$ cat config.mk
export PLATFORM = ihp-sg13g2
export DESIGN_NAME = fnc_vram_writer_flat
export DESIGN_NICKNAME = d
export VERILOG_FILES = /design/src/rtl/fnc_vram_writer_if.sv /design/src/rtl/fnc_vram_writer.sv /design/src/flat_wrapper.sv
export SDC_FILE = /design/constraint.sdc
export NUM_CORES = 1
export LEC_CHECK = 0
export BUFFER_PORTS_ARGS = -buffer_cell sg13g2_buf_2
export CAP_MARGIN = 10
export CORE_MARGIN = 24
export CORE_UTILIZATION = 50
export DETAILED_ROUTE_END_ITERATION = 10
export PLACE_DENSITY = 0.81
export SKIP_CTS_REPAIR_TIMING = 1
export SYNTH_ARGS = -nofsm -noshare
export SYNTH_HDL_FRONTEND = slang
export SYNTH_SLANG_ARGS = --single-unit
$ cat constraint.sdc
create_clock -name clk -period 1.5 [get_ports clk]
set_input_delay 0.15 -clock clk [delete_from_list [all_inputs] [get_ports clk]]
set_output_delay 0.15 -clock clk [all_outputs]
set_load 0.05 [all_outputs]
$ cat src/rtl/fnc_vram_writer_if.sv
// rtl/fnc_vram_writer_if.sv - pixel write request channel into the VRAM writer
interface fnc_vram_writer_if;
  logic        req_valid;
  logic        req_ready;
  logic [18:0] req_addr;
  logic [11:0] req_data;

  modport master (
    output req_valid,
    output req_addr,
    output req_data,
    input  req_ready
  );

  modport slave (
    input  req_valid,
    input  req_addr,
    input  req_data,
    output req_ready
  );
endinterface

$ cat src/rtl/fnc_vram_writer.sv
// rtl/fnc_vram_writer.sv - VRAM write-side agent: pixel request FIFO plus clear-screen engine
module fnc_vram_writer #(
  parameter int FB_SIZE    = 307200,
  parameter int FIFO_DEPTH = 4,
  parameter int FIFO_AW    = 2
) (
  input  logic                    clk,
  input  logic                    rst,
  input  logic                    module_en,
  fnc_vram_writer_if.slave        req,
  input  logic                    clr_start,
  input  logic [11:0]             clr_color,
  output logic                    clr_done,
  output logic                    busy,
  output logic                    wr_err,
  input  logic                    err_clr,
  output logic                    vram_we,
  output logic [18:0]             vram_addr,
  output logic [11:0]             vram_wdata
);

  localparam logic [18:0] FB_SIZE_W = 19'(FB_SIZE);
  localparam logic [18:0] FB_LAST   = 19'(FB_SIZE - 1);

  typedef enum logic [1:0] {
    IDLE,
    CLR_WAIT,
    CLEAR
  } state_t;

  state_t           state;
  logic [30:0]      fifo_mem [FIFO_DEPTH];
  logic [FIFO_AW:0] wr_ptr;
  logic [FIFO_AW:0] rd_ptr;
  logic             fifo_empty;
  logic             fifo_full;
  logic             accept;
  logic             addr_ok;
  logic             push;
  logic             pop;
  logic [30:0]      head;
  logic [18:0]      count;
  logic [11:0]      clr_color_q;
  logic             clr_last;

  assign fifo_empty = (wr_ptr == rd_ptr);
  assign fifo_full  = (wr_ptr[FIFO_AW] != rd_ptr[FIFO_AW]) &&
                      (wr_ptr[FIFO_AW-1:0] == rd_ptr[FIFO_AW-1:0]);

  assign req.req_ready = ~rst & module_en & ~fifo_full & (state == IDLE);
  assign accept        = req.req_valid & req.req_ready;
  assign addr_ok       = (req.req_addr < FB_SIZE_W);
  assign push          = accept & addr_ok;

  // The FIFO keeps draining while a clear waits for it; only CLEAR owns the port.
  assign pop  = ~rst & module_en & ~fifo_empty & (state != CLEAR);
  assign head = fifo_mem[rd_ptr[FIFO_AW-1:0]];

  assign busy = (state != IDLE) | ~fifo_empty | vram_we;

  always_ff @(posedge clk) begin
    if (push) begin
      fifo_mem[wr_ptr[FIFO_AW-1:0]] <= {req.req_addr, req.req_data};
    end
  end

  always_ff @(posedge clk) begin
    if (rst || !module_en) begin
      state       <= IDLE;
      wr_ptr      <= '0;
      rd_ptr      <= '0;
      count       <= '0;
      clr_color_q <= '0;
      clr_last    <= 1'b0;
      clr_done    <= 1'b0;
      vram_we     <= 1'b0;
      vram_addr   <= '0;
      vram_wdata  <= '0;
      // Disabling the block keeps the sticky error so software can still read it.
      if (rst || err_clr) begin
        wr_err <= 1'b0;
      end
    end else begin
      clr_done <= clr_last;
      clr_last <= 1'b0;
      vram_we  <= 1'b0;

      if (push) begin
        wr_ptr <= wr_ptr + 1'b1;
      end

      if (pop) begin
        rd_ptr     <= rd_ptr + 1'b1;
        vram_we    <= 1'b1;
        vram_addr  <= head[30:12];
        vram_wdata <= head[11:0];
      end

      if (accept && !addr_ok) begin
        wr_err <= 1'b1;
      end else if (err_clr) begin
        wr_err <= 1'b0;
      end

      case (state)
        IDLE: begin
          if (clr_start) begin
            clr_color_q <= clr_color;
            state       <= CLR_WAIT;
          end
        end
        CLR_WAIT: begin
          if (fifo_empty) begin
            count <= '0;
            state <= CLEAR;
          end
        end
        CLEAR: begin
          vram_we    <= 1'b1;
          vram_addr  <= count;
          vram_wdata <= clr_color_q;
          if (count == FB_LAST) begin
            count    <= '0;
            clr_last <= 1'b1;
            state    <= IDLE;
          end else begin
            count <= count + 19'd1;
          end
        end
        default: state <= IDLE;
      endcase
    end
  end

endmodule
$ cat src/flat_wrapper.sv
// flat-port wrapper written by rule: the top's interface ports become plain ports
module fnc_vram_writer_flat 
#(
  parameter int FB_SIZE    = 307200,
  parameter int FIFO_DEPTH = 4,
  parameter int FIFO_AW    = 2
)
  (clk, rst, module_en, clr_start, clr_color, clr_done, busy, wr_err, err_clr, vram_we, vram_addr, vram_wdata, req_req_valid, req_req_addr, req_req_data, req_req_ready);
  fnc_vram_writer_if req_i ();
  input  logic clk;
  input  logic rst;
  input  logic module_en;
  input  logic clr_start;
  input  logic [11:0] clr_color;
  output logic clr_done;
  output logic busy;
  output logic wr_err;
  input  logic err_clr;
  output logic vram_we;
  output logic [18:0] vram_addr;
  output logic [11:0] vram_wdata;
  input wire logic [$bits(req_i.req_valid)-1:0] req_req_valid;
  input wire logic [$bits(req_i.req_addr)-1:0] req_req_addr;
  input wire logic [$bits(req_i.req_data)-1:0] req_req_data;
  output wire logic [$bits(req_i.req_ready)-1:0] req_req_ready;
  assign req_i.req_valid = req_req_valid;
  assign req_i.req_addr = req_req_addr;
  assign req_i.req_data = req_req_data;
  assign req_req_ready = req_i.req_ready;
  fnc_vram_writer #(.FB_SIZE(FB_SIZE), .FIFO_DEPTH(FIFO_DEPTH), .FIFO_AW(FIFO_AW)) u_core (.clk(clk), .rst(rst), .module_en(module_en), .req(req_i), .clr_start(clr_start), .clr_color(clr_color), .clr_done(clr_done), .busy(busy), .wr_err(wr_err), .err_clr(err_clr), .vram_we(vram_we), .vram_addr(vram_addr), .vram_wdata(vram_wdata));
endmodule
==> results by group, run 1 <==
Yosys
  • Cell variety after synth: 35
  • Syn avg cell area: 23.1 um^2
  • Seq/Total Area, Yosys: 0.559
  • YS warnings: 1
  • Yosys top cell area share: 0.559
  • Post-synthesis sequential element count: 200
  • Synth top area cells: dfrbpq_1 56%, mux2_1 16%, mux4_1 6.7%
  • Top_reg_cell synth: dfrbpq_1
  • Area leader, netlist: dfrbpq_1
  • Post-Syn Instances: 760
  • Mapped Area: 17500 um^2

Critical path
  • FF-to-FF path depth: 7
  • Critical Path RT: 1.35 ns
  • CP max stage cell: nor3_2
  • Largest fanout on the critical path: 5
  • Crit Path Class: flop to primary output
  • Family with the most delay on the worst path: simple AND/OR/NAND/NOR gates
  • R2R Path Start: u_core.rd_ptr[2]
  • Arr. time, crit path: 1.29 ns
  • Crit path depth: 5
  • CP cell instances: buf_2 > xor2_1 > nor3_2 > nand3b_1 > buf_4
  • CP peak stage delay: 0.22 ns
  • R2r setup slk: 0.09 ns
  • Critical path endpoint category: primary output
  • Worst reg2reg endpoint: u_core.wr_err
  • Worst Path Buf+Inv: 2
  • Worst Setup SP: u_core.wr_ptr[1]
  • Worst Setup Start Kind: flop

Status
  • Run status: complete, but fails checks
  • Failing checks: max-fanout violations

Cells and area
  • Layout Cells excl Fill: 1178
  • Multi-input gate area: 6620 um^2
  • Nets: 1221
  • Synthesis-to-finish area growth: 25.0%
  • Reg area: 9800 um^2
  • N_diodes: 0
  • Share of layout cells above drive strength 1: 0.160
  • Most frequent cells in the layout: 200 x dfrbpq_1, 200 x tiehi, 151 x mux2_1
  • Fillers: ~1600

Routing
  • First-iteration detailed-routing DRC count: between 200 and 250
  • Drt pass-1 iters: 4
  • ANT nets after route: 0
  • DRC: 0
  • Vias per std cell: 5.53
  • WL per Instance: 27.1 um
  • Final WL: 31900 um
  • Vias post-DR: 6514

Placed design
  • Gpl congestion: 0.529
  • Placed cells: about 1100
  • Pre-CTS setup slack: -0.233 ns
  • PortBufs: 84
  • Post-DP HPWL: approximately 24000 um

Power
  • Power, Total: 0.0138 W
  • Pwr dens: 628 nW/um^2
  • VDD IR max: 18.9 mV
  • Pleak: roughly 900 nW

Clock network
  • TritonCTS Buffers: 49
  • Root buf cell: buf_8
  • H-tree depth: 5
  • TritonCTS clock tree: done
  • # clock sinks: 200
  • Worst-Skew Late Latency: 0.37 ns
  • Clock transition at path regs: approximately 0.030 ns
  • Max Root-Sink Buffers: 3

Floorplan
  • Core area: 34000 um^2
  • Die width: 235 um
  • Core Rows: 48
  • Initial Util: 0.516
  • IO Pins: 85
  • Die ar.: around 55000 um^2
  • Tap Cells: 0
  • Die H: about 240 um

Global routing
  • GRT Residual Overflow: 0
  • All-Layer GR Usage: 0.0757
  • Antenna violations before repair: 0
  • Vias in the first global route: 6797
  • First-pass GRT wire length: 47500 um
  • Pin count of the biggest net entering global routing: 17

Job
  • Max Cap Viol: 0

STA
  • Rel. slew slack: 0.856
  • FMAX: 0.696 GHz
  • Least-Margin Pin Slew: 0.362 ns
  • Crit share post-route: 0.957
  • Slew Limit Fails: 0
  • Setup Skew: 0.00712 ns
  • Max-fanout violation count: 1
  • Final setup fails: 0
  • Minimum clock period: ~1.4 ns
  • Setup ws final: 0.0641 ns
  • Hold Slack: roughly 0.084 ns
  • RSZ-0062 raised after global routing: true
  • Hold Violations, Final: 0

Hold path
  • Worst hold stages: 3
  • Hold Crit Start: req_req_addr[15]
  • Hold Path Class: primary input to flop
  • Hold path endpoint: u_core.fifo_mem[3][27]
==> where the power goes <==
group          switching (W)  internal (W)
logic               0.000487      0.000604
clock network        0.00161       0.00318
registers           0.000148       0.00773
==> through the flow <==
| step | instance area (um^2) | TNS (ns) | util |
|---|---|---|---|
| floorplan | 19000 | 0 | - |
| global placement | 19600 | -3.58 | 0.576 |
| detailed placement | 19600 | -6.88 | 0.576 |
| CTS | 21100 | -6.56 | 0.621 |
| global route | 21900 | -0.0923 | 0.645 |
| finish | 21900 | 0 | 0.645 |
==> layer usage <==
metal / wire length (um) / GRT usage / vias up
Metal5: 0 / 0 / -
Metal4: 767 / 0 / 0
Metal3: 14400 / 0.125 / 110
Metal2: 16800 / 0.183 / 2897
Metal1: - / - / 3507
==> cells by family (layout without fill, tap and decap cells) <==
| family | Yosys count | after routing | share of synthesized area |
|---|---|---|---|
| other cells | 1 | 200 | 0.000414 |
| compound gates | 105 | 105 | 0.0556 |
| mux | 184 | 184 | 0.226 |
| xor+xnor | 9 | 9 | 0.00745 |
| flops | 200 | 200 | 0.559 |
| simple gates | 180 | 180 | 0.0886 |
| buf+inv | 81 | 300 | 0.0634 |
==> how the worst max path moves through the flow <==
stage	to	slack [ns]
global placement	u_core.fifo_mem[0][30]	-0.14
detailed placement	u_core.fifo_mem[0][10]	-0.23
floorplan	u_core.fifo_mem[0][0]	0.27
finish	busy	0.06
CTS	u_core.fifo_mem[0][6]	-0.25
global route	busy	-0.05
==> layout make-up <==
cell class                 instances  share of cell area
multi-input combinational        478               0.302
tie                              200              0.0662
clock buffer                      49              0.0686
clock inverter                     8             0.00199
sequential                       200               0.447
inverter                          12             0.00298
timing repair buffer             231               0.111
==> synth_stat cells, types with 4 or more instances <==
library cell / instances
dfrbpq_1: 200
mux2_1: 151
nor2_1: 74
o21ai_1: 59
a21oi_1: 39
nand2_1: 39
mux4_1: 31
buf_1: 28
buf_8: 16
buf_2: 15
inv_1: 12
nand3_1: 11
nand4_1: 11
nand2b_1: 8
and2_1: 6
buf_16: 6
xor2_1: 5
buf_4: 4
nand3b_1: 4
nor3_1: 4
nor3_2: 4
or2_1: 4
xnor2_1: 4
==> registers in the layout, summed over array words and instances, names as in the netlist, named ones only <==
signal,count
u_core.wr_ptr,3
u_core.state,2
u_core.clr_last,1
u_core.vram_addr,19
u_core.fifo_mem,124
u_core.vram_we,1
u_core.vram_wdata,12
u_core.count,19
u_core.clr_color_q,12
u_core.rd_ptr,3
u_core.wr_err,1
u_core.clr_done,1
==> worst min-delay path, cell delays in order <==
cell    delay, ns
buf_2        0.06
buf_1        0.10
mux2_1       0.12
(Power assumes the default switching activity.)
==> inputs of run 2 (changes only) <==
- CORE_ASPECT_RATIO: unset -> 0.75
==> run 2 against run 1 <==
  * The flow still finishes with violations (max-fanout violations)
  * Setup slack improved by 0.0059 ns
  * Final area decreased by 1.0%
  * Worst hold slack got worse by 0.071 ns
  * Fmax increased by 0.41%
  * Sequential power about the same
  * Highest routed layer unchanged
==> results by group, run 2 (same netlist as run 1, synthesis figures left out) <==
Cells and area
  • Share of layout cells above drive strength 1: 0.149
  • Reg area: just under 10000 um^2
  • N_diodes: 0
  • Nets: 1199
  • Synthesis-to-finish area growth: 23.7%
  • Final Util: 0.633
  • Most frequent cells in the layout: 200 x dfrbpq_1, 200 x tiehi, 151 x mux2_1
  • Fillers: 1578
  • Max reg flops: 124
  • Multi-input gate area: 6620 um^2

Global routing
  • Vias in the first global route: 6702
  • All-Layer GR Usage: 0.0773
  • GRT Residual Overflow: 0
  • Pin count of the biggest net entering global routing: 17
  • Metal2 Resource Use GR: 0.180
  • First-pass GRT wire length: just under 50000 um
  • GRT Max-Usage Layer: Metal2
  • Antenna violations before repair: 0
  • GRT Metal3 Usage: 0.133
  • Metal4 Use GR: 0.0000772

Power
  • Sw Share: 0.165
  • Clock power frac: 0.349
  • P_int: 0.0115 W
  • Logic gate share of total power: 0.079
  • VDD IR max: 8.65 mV
  • Pwr dens: 635 nW/um^2
  • Pleak: 947 nW
  • Flop pwr share: 0.572
  • Switching pwr: 0.00228 W
  • Power, Total: 0.0138 W

Floorplan
  • Tap Cells: 0
  • IO Pins: 85
  • Die width: 264 um
  • Initial Util: 0.511
  • Core area: roughly 34000 um^2
  • Die ar.: 55500 um^2
  • Core Rows: 42
  • Die H: 210 um

Critical path
  • Largest fanout on the critical path: 8
  • Arr. time, crit path: 1.68 ns
  • CP max stage cell: dlygate4sd3_1
  • Critical Path RT: 1.75 ns
  • CP peak stage delay: 0.36 ns
  • Worst Path Buf+Inv: 4
  • CP cell instances: dlygate4sd3_1 > buf_2 > a21oi_1 > o21ai_1 > a21oi_1 > nand3_1 > buf_8 > buf_2 > mux2_1
  • Critical path endpoint category: flop
  • Family with the most delay on the worst path: buffers and inverters
  • Worst Setup Start Kind: primary input
  • Crit Path Class: primary input to flop

Placed design
  • Gpl congestion: about 0.52
  • Post-DP HPWL: 24500 um
  • PortBufs: 84

Clock network
  • Max Root-Sink Buffers: 3
  • H-tree depth: 5
  • TritonCTS Buffers: 49
  • Worst-Skew Late Latency: 0.38 ns
  • Root buf cell: buf_8
  • Clock transition at path regs: roughly 0.030 ns
  • TritonCTS clock tree: done
  • # clock sinks: 200

STA
  • Final setup fails: 0
  • Hold Violations, Final: 0
  • Setup Skew: 0.00843 ns
  • Least-Margin Pin Slew: ~0.30 ns
  • Setup TNS: 0 ns
  • Max-fanout violation count: 1
  • RSZ-0062 raised after global routing: false
  • Slew Limit Fails: 0
  • Rel. slew slack: 0.881
  • FMAX: 0.699 GHz
  • Minimum clock period: 1.43 ns
  • Crit share post-route: 0.953

Routing
  • WL per Instance: 28.4 um
  • Drt pass-1 iters: 4
  • ANT nets after route: 0
  • Vias per std cell: between 5 and 6
  • DRC: 0
  • Vias post-DR: 6497
  • First-iteration detailed-routing DRC count: between 200 and 300
  • Final WL: 32800 um

Status
  • Run status: complete, but fails checks
  • Failing checks: max-fanout violations

Job
  • Max Cap Viol: 0

Hold path
  • Hold Path Class: primary input to flop
-- run 2: changes by cell type in the layout (fill, tap and decap cells not counted), sizes merged --
| cell | change |
|---|---|
| buf | -25 |
| dlygate4sd3 | +3 |
-- run 2: power by group through the flow --
stage	combinational, W	clock (W)	sequential (W)
6_report	0.00109	0.00481	0.00788
5_1_grt	0.00119	0.00506	0.00791
4_1_cts	0.00101	0.00483	0.00788
3_5_place_dp	0.00100	0	0.00794
3_3_place_gp	0.000972	0	0.00794
2_1_floorplan	0.000705	0	0.00792
-- run 2: area by class of cell --
cell class / instances / area share
Clock inverter: 8 / 0.00201
Inverter: 12 / 0.00301
Timing Repair Buffer: 209 / 0.102
Sequential cell: 200 / 0.452
Tie cell: 200 / 0.0669
Clock buffer: 49 / 0.0693
Multi-Input combinational cell: 478 / 0.305
-- run 2: path summary, 6_finish.rpt --
path	to	from	depth (start not counted)	slack [ns]
worst max-delay path	u_core.fifo_mem[3][12]	req_req_addr[12]	9	0.07
worst min-delay path	u_core.fifo_mem[3][10]	req_req_data[10]	2	0.01
worst max register to register	u_core.fifo_mem[0][27]	u_core.rd_ptr[1]	7	0.13
worst min register to register	u_core.clr_done	u_core.clr_last	1	0.26
-- run 2: routing by layer --
metal	wire length [um]	vias to the layer above
Metal5	0	-
Metal1	-	3465
Metal2	16700	2935
Metal3	15400	97
Metal4	674	0
-- run 2: worst register-to-register path, stage by stage, from the launching register on --
cell and delay, ns:
dfrbpq_1 0.22, xnor2_1 0.13, nand3_1 0.05, and3_2 0.20, nand4_1 0.19, buf_2 0.19, buf_4 0.13, mux2_1 0.14
-- run 2: stage by stage --
step                worst slack [ns]  hold WS (ns)  cells  cell area, um^2
detailed placement            0.0549         0.254   1053            19400
global placement               0.104         0.251   1053            19400
CTS                         -0.00334       -0.0900   1110            21000
global route                 0.00118      0.000392   1156            21700
floorplan                      0.274         0.231    959            19000
finish                        0.0701        0.0131   1156            21700
==> inputs of run 3 (changes only) <==
- CORE_UTILIZATION: 50 -> 59
- PLACE_DENSITY: 0.81 -> 0.92
- RECOVER_POWER: unset -> 25
==> run 3 against run 2 <==
  * The flow finishes with violations (max-fanout violations, negative setup slack)
  * Routed wire length up 7.3%
  * Sequential share of layout area about the same
  * Via count up 5.3%
  * Fmax down 7.5%
  * Global-route usage rose by 0.99 points
  * Clock skew increased by 0.0020 ns
  * Sequential cell count stayed put
  * Largest power group unchanged
  * Highest routed layer is now Metal5
==> results by group, run 3 (same netlist as run 1, synthesis figures left out) <==
Status
  • Run status: complete, but fails checks
  • Failing checks: max-fanout violations, negative setup slack

Clock network
  • Root buf cell: buf_8
  • TritonCTS clock tree: done
  • TritonCTS Buffers: 49
  • Worst-Skew Late Latency: roughly 0.37 ns
  • Clock transition at path regs: ~0.03 ns
  • H-tree depth: 5
  • # clock sinks: 200
  • Max Root-Sink Buffers: 3

STA
  • FMAX: 0.647 GHz
  • Rel. slew slack: 0.856
  • RSZ-0062 raised after global routing: true
  • Crit share post-route: 1.03
  • Minimum clock period: between 1.5 and 2 ns
  • Slew Limit Fails: 0
  • Max-fanout violation count: 1
  • Setup ws final: -0.0454 ns
  • Setup TNS: -0.0771 ns
  • Setup Skew: 0.0104 ns
  • Hold Violations, Final: 0
  • Hold Slack: 0.0196 ns
  • Final setup fails: 3
  • Least-Margin Pin Slew: 0.362 ns

Routing
  • Final WL: roughly 35000 um
  • Drt pass-1 iters: 6
  • Vias post-DR: about 6800
  • Metal3 Wirelength: 15300 um
  • Vias per std cell: 5.95
  • WL per Instance: 30.6 um
  • ANT nets after route: 0
  • First-iteration detailed-routing DRC count: 590
  • Metal2 Wirelength: roughly 18000 um
  • DRC: 0
  • Metal4 routed WL: 1500 um

Cells and area
  • Most frequent cells in the layout: 200 x dfrbpq_1, 200 x tiehi, 151 x mux2_1
  • Nets: about 1200
  • Final Util: 0.759
  • Synthesis-to-finish area growth: 23.6%
  • Max reg flops: about 120
  • Reg area: 9800 um^2
  • Multi-input gate area: between 6000 and 7000 um^2
  • N_diodes: 0
  • Layout Cells excl Fill: ~1100
  • Share of layout cells above drive strength 1: 0.124
  • Fillers: between 1000 and 1500

Critical path
  • Largest fanout on the critical path: 5
  • Crit Path Class: flop to primary output
  • R2r setup slk: 0 ns
  • Critical Path RT: 1.35 ns
  • Critical path endpoint category: primary output
  • Worst Setup Start Kind: flop
  • Arr. time, crit path: 1.40 ns

Floorplan
  • Die width: 247 um
  • IO Pins: 85
  • Initial Util: 0.614
  • Core area: between 20000 and 30000 um^2
  • Die ar.: a little under 50000 um^2
  • Die H: 197 um
  • Core Rows: 38
  • Tap Cells: 0

Power
  • Pleak: 614 nW
  • Clock power frac: 0.350
  • Power, Total: 0.0138 W
  • Logic gate share of total power: 0.081
  • Flop pwr share: 0.569
  • Sw Share: 0.169
  • P_int: 0.0115 W
  • Pwr dens: 639 nW/um^2
  • VDD IR max: 8.33 mV
  • Switching pwr: about 0.0023 W

Hold path
  • Hold Path Class: primary input to flop

Global routing
  • Vias in the first global route: between 6000 and 7000
  • First-pass GRT wire length: 49100 um
  • Pin count of the biggest net entering global routing: 17
  • All-Layer GR Usage: 0.0872
  • Antenna violations before repair: 1
  • GRT Residual Overflow: 0

Placed design
  • Placed cells: 1041
  • Post-DP HPWL: around 24000 um
  • Gpl congestion: 0.513
  • PortBufs: 84

Job
  • Max Cap Viol: 0
## run 3: power by group through the flow
stage	Clock [W]	Sequential (W)	Combinational [W]
3_3_place_gp	0	0.00793	0.000974
2_1_floorplan	0	0.00792	0.000705
6_report	0.00485	0.00788	0.00112
3_5_place_dp	0	0.00794	0.00100
5_1_grt	0.00507	0.00791	0.00120
4_1_cts	0.00482	0.00788	0.00102
## run 3: stage by stage
stage	area [um^2]	worst slack [ns]
after floorplan	19000	0.274
after global placement	19400	0.116
after detailed placement	19400	0.0117
after CTS	20900	-0.119
after global routing	21700	-0.104
final	21700	-0.0454
## run 3: final cells by class
class / count / share of cell area
inverters: 12 / 0.00301
repair buffers: 202 / 0.101
clock buffers: 49 / 0.0694
multi-input cells: 478 / 0.305
tie cells: 200 / 0.0670
flip-flops and latches: 200 / 0.452
clock inverters: 8 / 0.00201
## run 3: path summary, 6_finish.rpt
kind / startpoint / endpoint / depth (start not counted)
min: req_req_addr[14] / u_core.fifo_mem[1][26] / 2
max: u_core.rd_ptr[2] / busy / 5
max reg2reg: u_core.rd_ptr[2] / u_core.vram_addr[6] / 8
min reg2reg: u_core.clr_last / u_core.clr_done / 1
## run 3: routing by layer
metal   global-route usage  up-vias  part of all wire
Metal5                   0        -           0.00043
Metal2               0.210     3122              0.52
Metal3               0.144      264              0.43
Metal4             0.00204        7             0.043
Metal1                   -     3449                 -
## run 3: critical path: stages (launching register included)
cell and delay, ns:
dfrbpq_1 0.21, xor2_1 0.16, buf_1 0.13, nor3_2 0.24
nand3b_1 0.15, buf_4 0.13
